--- config.mk ---
export PLATFORM = asap7
export DESIGN_NAME = led_anim_engine
export DESIGN_NICKNAME = d
export VERILOG_FILES = /design/src/rtl/led_anim_pkg.sv /design/src/rtl/led_tick_gen.sv /design/src/rtl/led_anim_engine.sv
export SDC_FILE = /design/constraint.sdc
export NUM_CORES = 1
export LEC_CHECK = 0
export BUFFER_PORTS_ARGS = -buffer_cell BUFx2_ASAP7_75t_R
export CORE_UTILIZATION = 60
export CORNER = BC
export CTS_CLUSTER_DIAMETER = 20
export DETAILED_ROUTE_END_ITERATION = 16
export GPL_ROUTABILITY_DRIVEN = 0
export PLACE_DENSITY_LB_ADDON = 0.05
export SLEW_MARGIN = 20
export SYNTH_ARGS = -nofsm -noshare
export SYNTH_HDL_FRONTEND = slang
export SYNTH_SLANG_ARGS = --single-unit
--- constraint.sdc ---
# times in ps, capacitances in fF
create_clock -name clk -period 300 [get_ports clk]
set_clock_uncertainty 20 [all_clocks]
set_input_delay 45 -clock clk [delete_from_list [all_inputs] [get_ports clk]]
set_output_delay 45 -clock clk [all_outputs]
set_load 1 [all_outputs]
--- src/rtl/led_anim_pkg.sv ---
// Shared encodings for the LED animation engine and the board controller that drives it.
// Mode values are the 3-bit codes presented on the engine's mode input.
package led_anim_pkg;

  typedef enum logic [2:0] {
    MODE_OFF      = 3'd0,
    MODE_ON       = 3'd1,
    MODE_SHL      = 3'd2,
    MODE_SHR      = 3'd3,
    MODE_PINGPONG = 3'd4,
    MODE_COUNT    = 3'd5,
    MODE_BAR      = 3'd6,
    MODE_BLINK    = 3'd7
  } anim_mode_e;

  typedef enum logic {
    DIR_LEFT  = 1'b0,
    DIR_RIGHT = 1'b1
  } pp_dir_e;

  // Observable pattern-FSM state: latched mode and the ping-pong sweep direction.
  typedef struct packed {
    anim_mode_e mode_q;
    pp_dir_e    dir;
  } anim_dbg_t;

endpackage

--- src/rtl/led_tick_gen.sv ---
// Animation step timer: produces a single-cycle tick once every TICK_DIV enabled cycles.
// While en is low the count is held exactly, so no tick is gained or lost.
module led_tick_gen #(
  parameter int TICK_DIV = 50000
) (
  input  logic clk,
  input  logic rst,
  input  logic en,
  output logic tick
);

  localparam int W = (TICK_DIV > 1) ? $clog2(TICK_DIV) : 1;
  localparam logic [W-1:0] LAST = W'(TICK_DIV - 1);

  logic [W-1:0] tcnt;

  assign tick = en && (tcnt == LAST);

  always_ff @(posedge clk or negedge rst) begin
    if (!rst) begin
      tcnt <= '0;
    end else if (en) begin
      tcnt <= tick ? '0 : tcnt + W'(1);
    end
  end

endmodule

--- src/rtl/led_anim_engine.sv ---
// LED animation engine: eight pattern modes stepped by led_tick_gen, dimmed by a global PWM.
// A mode request is latched only on a tick; that tick loads the mode's initial pattern.
module led_anim_engine
  import led_anim_pkg::*;
#(
  parameter int N_LEDS   = 8,
  parameter int TICK_DIV = 50000,
  parameter int PWM_BITS = 4
) (
  input  logic                clk,
  input  logic                rst,
  input  logic                en,
  input  logic [2:0]          mode,
  input  logic [PWM_BITS-1:0] brightness,
  output logic [N_LEDS-1:0]   led_out,
  output logic                step,
  output anim_dbg_t           dbg
);

  logic                tick;
  logic [N_LEDS-1:0]   pat_q, pat_d;
  anim_mode_e          mode_q, mode_d;
  pp_dir_e             dir_q, dir_d;
  logic [PWM_BITS-1:0] pcnt;
  logic                lit;
  anim_mode_e          mode_req;

  assign mode_req = anim_mode_e'(mode);

  led_tick_gen #(
    .TICK_DIV(TICK_DIV)
  ) u_tick (
    .clk (clk),
    .rst (rst),
    .en  (en),
    .tick(tick)
  );

  function automatic logic [N_LEDS-1:0] init_pat(input anim_mode_e m);
    logic [N_LEDS-1:0] p;
    p = '0;
    case (m)
      MODE_ON, MODE_BLINK:     p = '1;
      MODE_SHL, MODE_PINGPONG: p = N_LEDS'(1);
      MODE_SHR:                p = {1'b1, {(N_LEDS-1){1'b0}}};
      default:                 p = '0;
    endcase
    return p;
  endfunction

  always_ff @(posedge clk or negedge rst) begin
    if (!rst) begin
      pat_q  <= '0;
      mode_q <= MODE_OFF;
      dir_q  <= DIR_LEFT;
    end else begin
      pat_q  <= pat_d;
      mode_q <= mode_d;
      dir_q  <= dir_d;
    end
  end

  always_comb begin
    pat_d  = pat_q;
    mode_d = mode_q;
    dir_d  = dir_q;
    if (tick) begin
      if (mode_req != mode_q) begin
        mode_d = mode_req;
        pat_d  = init_pat(mode_req);
        dir_d  = DIR_LEFT;
      end else begin
        case (mode_q)
          MODE_SHL:   pat_d = {pat_q[N_LEDS-2:0], pat_q[N_LEDS-1]};
          MODE_SHR:   pat_d = {pat_q[0], pat_q[N_LEDS-1:1]};
          // Reverse on reaching an end so the end LED is shown for only one step.
          MODE_PINGPONG: begin
            if (dir_q == DIR_LEFT) begin
              if (pat_q[N_LEDS-1]) begin
                pat_d = pat_q >> 1;
                dir_d = DIR_RIGHT;
              end else begin
                pat_d = pat_q << 1;
              end
            end else begin
              if (pat_q[0]) begin
                pat_d = pat_q << 1;
                dir_d = DIR_LEFT;
              end else begin
                pat_d = pat_q >> 1;
              end
            end
          end
          MODE_COUNT: pat_d = pat_q + N_LEDS'(1);
          MODE_BAR:   pat_d = (&pat_q) ? '0 : {pat_q[N_LEDS-2:0], 1'b1};
          MODE_BLINK: pat_d = ~pat_q;
          default:    pat_d = pat_q;
        endcase
      end
    end
  end

  // All-ones brightness must be fully on, which pcnt < brightness alone cannot reach.
  assign lit = (&brightness) || (pcnt < brightness);

  always_ff @(posedge clk or negedge rst) begin
    if (!rst) begin
      pcnt    <= '0;
      step    <= 1'b0;
      led_out <= '0;
    end else begin
      pcnt    <= pcnt + PWM_BITS'(1);
      step    <= tick;
      led_out <= lit ? pat_q : '0;
    end
  end

  assign dbg.mode_q = mode_q;
  assign dbg.dir    = dir_q;

endmodule
Word level (Yosys, flattened, before mapping)
Cells that the tools add are included.
- reductions and logical operators: 11
- bitwise logic cells: 1
- add/subtract/negate cells: 3
- mux-type cells: 14
- eq/ne operators: 13
- $lt $le $gt $ge: 1
- operators with widths (kind ; count):
    two-way mux 8 bit ; 6
    one-hot mux 8 bit (6 select lines) ; 1
    one-hot mux 8 bit (3 select lines) ; 1
    == test 3 bit, second input constant ; 6
    adder 16 x 1 -> 16 bit, second input constant ; 1
    == test 16 bit, second input constant ; 1
    two-way mux 16 bit ; 1
    == test 3 x 2 -> 1 bit, second input constant ; 4
    adder 8 x 1 -> 8 bit, second input constant ; 1
    NOT 8 bit ; 1
    AND reduction 8 bit ; 1
    nonzero test 7 bit ; 1
    AND reduction 2 bit ; 3
    two-way mux 1 bit ; 5
    adder 4 x 1 -> 4 bit, second input constant ; 1
    < comparator 4 bit ; 1
    AND reduction 4 bit ; 1
    OR reduction 2 bit ; 2
    == test 3 x 1 -> 1 bit, second input constant ; 1
    inequality test 3 bit ; 1
    nonzero test 2 bit ; 1
    logical AND 1 bit ; 1
    logical OR 1 bit ; 1
- logic and storage cells: 50
- bits of input ports: 10
- flip-flop bits (word level): 41
- output and inout port bits: 13

Depth between registers and ports, before layout
Gate-level depths: netlist (run 1).
- depth in word-level cells: 4
- mapped depth: 7
- mapped depth without buffers: 6

Modules after synthesis
Synthesis (run 1) repeated with hierarchy kept, for this count alone.
- cells, all modules: 258
- area, all modules: 37.383 sq um
- by module, submodules not included (module ; sequential area each (sq um) ; instances ; cells each ; area an instance (sq um)):
    led_anim_engine ; 9.477 ; 1 ; 189 ; 25.880
    led_tick_gen ; 6.065 ; 1 ; 69 ; 11.504

Least setup slack after synthesis (run 1)
OpenSTA, ideal clock, no wires.
- path kind: flip-flop to flip-flop
- start: register u_tick.tcnt[3]
- end: register u_tick.tcnt[12]
- data required time: 265.3 ps
- setup slack: 41.3 ps
- stages on the path, launching flop included: 7
- data arrival time: 224.0 ps
- clock period less this slack: 258.7 ps
- library setup time: 14.7 ps
- path buffers: 1
- cell sequence: DFFASRHQNx1 > OR3x1 > OR5x1 > OR5x1 > BUFx3 > OR3x4 > XOR2x2
- cells in the longest elaborated chain, start to end: 3
- elaborated cells on any way between the ends: 4
- those cells by class: add/sub (1); eq/ne (1); mux (1); reduce/logical (1)
- RTL lines (element ; RTL line ; source):
    start: declaration ; led_tick_gen.sv:15 ; logic [W-1:0] tcnt;
    start signal: assignment ; led_tick_gen.sv:23 ; tcnt <= tick ? '0 : tcnt + W'(1);
    branches (longest 2 deep; another with adder 16 x 1 -> 16 bit) ; - ;
    two-way mux 16 bit * ; led_tick_gen.sv:23 ;
Mark *: on every way between the ends.
A chain may end at the register's enable or synchronous reset.

Final worst setup path (run 1)
Ends and elaborated chain as after synthesis.

==> reports/qor.csv, run 1 <==
stage,metric,value,unit
floorplanning,initial_core_util,0.626,
floorplanning,fp.coreArea,58.8,um2
critical_path,path_cells,"OR3x1, OR5x1, OR5x1, OR3x4, XOR2x2",
critical_path,worst_path_dominant_cell_family,simple AND/OR/NAND/NOR gates,
timing,transition_time_at_the_pin_with_the_least_slew_margin,139,ps
timing,final_period_minus_worst_setup_slack,271,ps
critical_path,worst_path_largest_cell_delay,59,ps
finish,final_net_count,336,
clock_network,insertion_delay,41,ps
timing,slew_violations,0,
critical_path,cp.required,308,ps
yosys,netlist_top_cells_area,"DFFASRHQNx1 42%, XNOR2x2 5.7%, AO21x1 4.8%",
finish,area_occupied_by_multi_input_gates,18.9,um2
grt,vias_in_the_first_global_route,2217,
routing,m4_wirelength,57,um
yosys,synth.largest_area_cell,DFFASRHQNx1,
grt,grt_remaining_overflow,0,
timing,rsz0062_at_grt,false,
finish,drive_above_1_share,0.312,
routing,initialDrtViolationCount,54,
timing,timing.setup.tns,0,ps
routing,route.layer.m2.wl,230,um
clock_network,max-clock-path-buffers,2,
floorplanning,num_io_pins,23,
routing,wire_per_inst,1.57,um
finish,area_taken_by_flip_flops_and_latches,15.5,um2
clock_network,cts_inserted_buffers,5,
yosys,post_synthesis_area_per_instance,0.143,um2
yosys,netlist_instances,258,
grt,grt_pass1_wl,1.00,mm
yosys,synth_warn,1,
floorplanning,dieWidth,9.83,um
placement,detailed_place_hpwl,448,um
routing,routed_vias,2477,
critical_path,worst_r2r_startpoint,u_tick.tcnt[3]$_DFFE_PN0P_,
min_path,hold_path.class,input port to async pin,
yosys,synth.distinct_cells,36,
yosys,share_of_the_synthesized_area_in_the_top_cell_type,0.422,
timing,relative_slew_slack,0.566,
critical_path,crit_slowest_cell,DFFASRHQNx1,
critical_path,crit_path_max_fanout,6,
critical_path,path_class,flip-flop to flip-flop,
placement,port_buffers,22,
grt,grt_max_degree,42,
finish,filler_cells,332,
routing,top_layer_used,M5,
critical_path,startpoint_type,flip-flop,
critical_path,worstPathArrival,279,ps
critical_path,worstReg2RegEnd,u_tick.tcnt[12]$_DFFE_PN0P_,
yosys,syn_area,36.8,um2
power_and_ir_drop,power_density,11700,nW/um2
critical_path,crit_path_end_kind,flip-flop,
routing,detail_route.first_pass.iterations,4,
timing,timing.fmax,3690,MHz
clock_network,post_cts.repair.setup_buffers,0,
routing,drcViolationCount,0,
clock_network,clkSinkCount,41,
routing,ant_nets,0,
clock_network,tritoncts_clock_tree,built,
status,status,"complete, but fails checks",
floorplanning,rows,28,
timing,hold_ws,-0.549,ps
routing,detail_route.wirelength,602,um
timing,count_of_final_setup_violators,0,
power_and_ir_drop,power.static_leakage,26.0,nW
critical_path,cpMostUsedCell,OR5x1,
timing,final_period_utilization,0.904,
grt,grt_usage,0.0783,
finish,area_growth,15.3,%
critical_path,worst-r2r-cell-count,5,
routing,routed-wl-m3,302,um
yosys,portion_of_the_post_synthesis_area_used_by_sequential_elements,0.422,
yosys,synth-seq-cells,41,
clock_network,cts_root_buf,BUFx2,
flow_run,cap_violations,0,
critical_path,reg2reg_slack,29,ps
clock_network,postCtsResizedCells,0,
clock_network,clock_tree.htree_level_count,2,
finish,n_antenna_cell,0,
power_and_ir_drop,max-vdd-ir-drop,2920,uV
floorplanning,die_h,9.83,um
critical_path,crit_buf_inv,0,
floorplanning,design.die.area,96.7,um2
timing,hold_viol_final,2,
routing,viasPerCell,6.47,
status,violations,hold timing,
clock_network,worst_setup_hold_path_clk_slew,29,ps
==> layout make-up <==
cell class / instances / area share
Clock inverter: 3 / 0.00584
Tap cell: 56 / 0.0385
Timing Repair Buffer: 34 / 0.0611
Clock buffer: 5 / 0.00859
Sequential cell: 41 / 0.366
Multi-Input combinational cell: 172 / 0.446
Tie cell: 41 / 0.0423
Inverter: 31 / 0.0319
==> registers in the layout, indices dropped and copies added, names as in the netlist <==
name	cells
led_out	8
dir_q	1
mode_q	3
pat_q	8
pcnt	4
step	1
u_tick.tcnt	16
==> layout by cell type, fill, tap and decap left out, drive strengths merged, types with 4 or more instances in the layout <==
master | Yosys | layout
DFFASRHQN | 41 | 41
TIEHI | 1 | 41
BUF | 13 | 39
INV | 31 | 34
AO21 | 20 | 20
NOR2 | 18 | 18
OR3 | 16 | 16
XNOR2 | 14 | 14
NAND2 | 13 | 13
AND3 | 12 | 12
OA21 | 11 | 11
XOR2 | 8 | 8
AND2 | 8 | 8
OR4 | 7 | 7
OR2 | 7 | 7
AND4 | 5 | 5
AOI22 | 5 | 5
OA211 | 4 | 4
AOI21 | 4 | 4
==> power by group <==
group	internal [mW]	total [mW]	switching [mW]
registers	0.226	0.268	0.0421
logic	0.0740	0.124	0.0505
clock network	0.0295	0.102	0.0726
total	0.330	0.495	0.165
==> worst reg2reg max path, stage by stage (launching register included) <==
cell,delay (ps)
DFFASRHQNx1,59
OR3x1,25
OR5x1,41
OR5x1,51
OR3x4,38
XOR2x2,25
==> routing by layer <==
layer	vias to the layer above	track usage
M3	132	0.157
M1	972	-
M7	-	0
M2	1362	0.186
M5	0	0.0178
M4	11	0.0229
M6	0	0
==> worst max-delay path by stage <==
stage	from	to	slack [ps]	depth (start not counted)
2_1_floorplan	u_tick.tcnt[3]$_DFFE_PN0P_	u_tick.tcnt[12]$_DFFE_PN0P_	41	6
6_report	u_tick.tcnt[3]$_DFFE_PN0P_	u_tick.tcnt[12]$_DFFE_PN0P_	29	5
3_5_place_dp	u_tick.tcnt[3]$_DFFE_PN0P_	u_tick.tcnt[12]$_DFFE_PN0P_	34	5
4_1_cts	u_tick.tcnt[3]$_DFFE_PN0P_	u_tick.tcnt[12]$_DFFE_PN0P_	30	5
5_1_grt	u_tick.tcnt[3]$_DFFE_PN0P_	u_tick.tcnt[12]$_DFFE_PN0P_	25	5
3_3_place_gp	u_tick.tcnt[3]$_DFFE_PN0P_	u_tick.tcnt[12]$_DFFE_PN0P_	36	5
==> Yosys cell counts, drive strengths merged <==
library cell / n
OR2: 7
NOR2: 18
AO21: 20
AOI211: 2
AND5: 1
AO222: 1
AOI22: 5
DFFASRHQN: 41
AND3: 12
OA222: 2
AO32: 1
AO22: 2
AND4: 5
OA211: 4
OA22: 1
XNOR2: 14
BUF: 13
OR3: 16
TIEHI: 1
NAND2: 13
AOI21: 4
OR5: 3
OR4: 7
INV: 31
OA21: 11
OA31: 2
XOR2: 8
NAND3: 1
NOR3: 1
AND2: 8
OAI21: 3
==> logic make-up (layout without fill, tap and decap cells) <==
| group | count (synthesis) | count (layout) | synth area share |
|---|---|---|---|
| AND/OR/NAND/NOR | 92 | 92 | 0.235 |
| AO/OA/AOI/OAI | 58 | 58 | 0.183 |
| buffers and inverters | 44 | 73 | 0.0630 |
| flip-flops | 41 | 41 | 0.422 |
| XOR/XNOR | 22 | 22 | 0.0962 |
| other | 1 | 41 | 0.00119 |
==> metrics by stage <==
step,std cells,power [mW],instance area (um2),utilization,setup WS [ps]
after floorplan,298,0.376,38.6,-,41.3
after global placement,371,0.394,41.5,0.707,36.5
after detailed placement,371,0.397,41.5,0.707,33.9
after CTS,379,0.495,42.2,0.717,29.8
after global routing,383,0.510,42.4,0.722,25.4
final,383,0.495,42.4,0.722,28.8
==> repair_timing <==
action | 4_1_cts | 5_1_grt
hold endpoints to repair | 0 | 4
hold buffers | 0 | 4
setup endpoints to repair | 0 | 0
Power figures use the tool's default switching activity.
==> run 2, diff against run 1 <==
--- a/config.mk
+++ b/config.mk
@@ -5,11 +5,12 @@
 export SDC_FILE = /design/constraint.sdc
 export NUM_CORES = 1
 export LEC_CHECK = 0
-export BUFFER_PORTS_ARGS = -buffer_cell BUFx2_ASAP7_75t_R
-export CORE_UTILIZATION = 60
+export CORE_MARGIN = 2
+export CORE_UTILIZATION = 61
 export CORNER = BC
 export CTS_CLUSTER_DIAMETER = 20
 export DETAILED_ROUTE_END_ITERATION = 16
+export DONT_BUFFER_PORTS = 1
 export GPL_ROUTABILITY_DRIVEN = 0
 export PLACE_DENSITY_LB_ADDON = 0.05
 export SLEW_MARGIN = 20
==> run 2 against run 1 <==
The flow now finishes without violations. Setup slack worse by 1.1 ps. Maximum frequency fell by 0.41%. Global-route usage fell by 2.2 points. Final cell count decreased by 4.4%. Largest cell class unchanged.
==> reports/qor.csv, run 2 (synthesis results as in run 1) <==
stage,metric,value,unit,change
timing,hold_viol_final,0,,was 2
finish,regMostFlops,u_tick.tcnt,,unchanged
finish,n_antenna_cell,0,,unchanged
timing,timing.fmax,3670,MHz,was 3690 MHz
finish,drive_above_1_share,0.274,,was 0.312
critical_path,worst-r2r-cell-count,5,,unchanged
timing,transition_time_at_the_pin_with_the_least_slew_margin,129,ps,was 139 ps
grt,grt_max_degree,42,,unchanged
power_and_ir_drop,power_density,12000,nW/um2,"was 11,700 nW/um2"
finish,largest_reg_flops,16,,unchanged
clock_network,cts_inserted_buffers,5,,unchanged
flow_run,cap_violations,0,,unchanged
timing,relative_slew_slack,0.598,,was 0.566
power_and_ir_drop,switching_share,0.315,,was 0.334
critical_path,worstSetupStartpoint,u_tick.tcnt[3]$_DFFE_PN0P_,,unchanged
grt,grt_remaining_overflow,0,,unchanged
clock_network,clock_tree.htree_level_count,2,,unchanged
finish,area_growth,12.2,%,was 15.3%
grt,grt_pass1_wl,1.02,mm,was 1.00 mm
critical_path,worstPathArrival,279,ps,about the same
floorplanning,initial_core_util,0.635,,was 0.626
clock_network,post_cts.repair.setup_buffers,0,,unchanged
status,status,completed,,"was complete, but fails checks"
critical_path,crit_path_end_kind,flip-flop,,unchanged
timing,hold_ws,2.66,ps,was -0.549 ps
power_and_ir_drop,power.internal,338,uW,was 330 uW
critical_path,worst_r2r_startpoint,u_tick.tcnt[3]$_DFFE_PN0P_,,unchanged
min_path,min_from,en,,
critical_path,cp.required,307,ps,was 308 ps
grt,vias_in_the_first_global_route,2188,,"was 2,217"
power_and_ir_drop,power.static_leakage,24.9,nW,was 26.0 nW
timing,rsz0062_at_grt,false,,unchanged
floorplanning,rows,28,,unchanged
routing,detail_route.wirelength,615,um,was 602 um
critical_path,startpoint_type,flip-flop,,unchanged
power_and_ir_drop,max-vdd-ir-drop,3470,uV,was 2920 uV
routing,detail_route.first_pass.iterations,3,,was 4
clock_network,cts_root_buf,BUFx2,,unchanged
routing,initialDrtViolationCount,81,,was 54
timing,count_of_final_setup_violators,0,,unchanged
routing,ant_nets,0,,unchanged
clock_network,tritoncts_clock_tree,built,,unchanged
clock_network,insertion_delay,39,ps,was 41 ps
timing,final_period_minus_worst_setup_slack,272,ps,was 271 ps
floorplanning,die_h,11.8,um,was 9.83 um
power_and_ir_drop,total_switching_power,156,uW,was 165 uW
grt,grt_usage,0.0559,,was 0.0783
critical_path,reg2reg_slack,28,ps,was 29 ps
power_and_ir_drop,power.share.combinational,0.243,,was 0.252
finish,area_taken_by_flip_flops_and_latches,15.5,um2,unchanged
critical_path,worstReg2RegEnd,u_tick.tcnt[12]$_DFFE_PN0P_,,unchanged
finish,filler_cells,309,,was 332
finish,layout_top_registers,"u_tick.tcnt: 16 flops, led_out: 8 flops, pat_q: 8 flops",,unchanged
floorplanning,design.die.area,138,um2,was 96.7 um2
finish,highest_count_cells_in_the_layout_ignoring_fill_and_taps,"41 x DFFASRHQNx1, 41 x TIEHIx1, 31 x INVx1, 20 x AO21x1, 18 x NOR2x1",,"was 41 x DFFASRHQNx1, 41 x TIEHIx1, 31 x INVx1, 31 x BUFx2, 20 x AO21x1"
placement,port_buffers,0,,was 22
finish,area_occupied_by_multi_input_gates,18.9,um2,unchanged
routing,wire_per_inst,1.68,um,was 1.57 um
critical_path,cp-endpoint,u_tick.tcnt[12]$_DFFE_PN0P_,,unchanged
finish,final_net_count,320,,was 336
floorplanning,fp.coreArea,58.0,um2,was 58.8 um2
routing,routed_vias,2406,,"was 2,477"
power_and_ir_drop,pwr-share-seq,0.543,,was 0.542
routing,viasPerCell,6.57,,was 6.47
clock_network,max-clock-path-buffers,2,,unchanged
placement,detailed_place_hpwl,459,um,was 448 um
timing,slew_violations,0,,unchanged
timing,timing.setup.tns,0,ps,unchanged
critical_path,crit_path_max_fanout,6,,unchanged
floorplanning,num_io_pins,23,,unchanged
clock_network,clkSinkCount,41,,unchanged
timing,final_period_utilization,0.908,,was 0.904
clock_network,worst_setup_hold_path_clk_slew,27,ps,was 29 ps
min_path,hold_path.class,input port to flip-flop,,was input port to async pin
routing,drcViolationCount,0,,unchanged
floorplanning,dieWidth,11.8,um,was 9.83 um
power_and_ir_drop,clock_power_share,0.214,,was 0.206
critical_path,path_class,flip-flop to flip-flop,,unchanged
-- run 2: layout make-up --
class / instances / area share
Timing Repair Buffer: 18 / 0.0346
Tap cell: 56 / 0.0395
Tie cell: 41 / 0.0434
Inverter: 31 / 0.0328
Clock inverter: 1 / 0.00212
Multi-Input combinational cell: 172 / 0.458
Clock buffer: 6 / 0.0131
Sequential cell: 41 / 0.376
-- run 2: power by group through the flow --
stage / combinational, mW / sequential, mW / clock [mW]
2_1_floorplan: 0.107 / 0.268 / 0
3_3_place_gp: 0.112 / 0.273 / 0
3_5_place_dp: 0.113 / 0.273 / 0
4_1_cts: 0.119 / 0.268 / 0.107
5_1_grt: 0.126 / 0.272 / 0.114
6_report: 0.120 / 0.268 / 0.106
-- run 2: routing by layer --
layer,GRT usage,wire (um),vias up
M1,-,-,940
M6,0,0,0
M5,0.0110,11,0
M3,0.110,300,115
M7,0,0,-
M4,0.0212,63,13
M2,0.130,239,1338
-- run 2: worst min path at each step --
stage                                       endpoint  slack, ps  cells after the start
after floorplan                    dir_q$_DFFE_PN0P_          8                      0
after global placement             pcnt[1]$_DFF_PN0_          9                      0
after detailed placement           pcnt[0]$_DFF_PN0_          9                      0
after CTS                 u_tick.tcnt[0]$_DFFE_PN0P_        0.7                      2
after global routing      u_tick.tcnt[3]$_DFFE_PN0P_        0.2                      2
final                     u_tick.tcnt[1]$_DFFE_PN0P_          3                      2
-- run 2: stage by stage --
step                utilization  cells  area [um2]  setup slack, ps  total power [mW]
floorplan                     -    298        38.6             41.3             0.376
global placement          0.689    349        39.9             36.0             0.385
detailed placement        0.689    349        39.9             33.7             0.386
CTS                       0.711    365        41.2             28.2             0.494
global route              0.712    366        41.3             20.9             0.511
finish                    0.712    366        41.3             27.7             0.493
-- run 2: repair_timing --
action,4_1_cts,5_1_grt
hold buffers,9,1
hold endpoints to repair,49,1
gates resized for setup,0,0
-- run 2: critical path, cell delays in order (launching register included) --
cell         delay (ps)
DFFASRHQNx1          58
OR3x1                25
OR5x1                41
OR5x1                51
OR3x4                38
XOR2x2               25
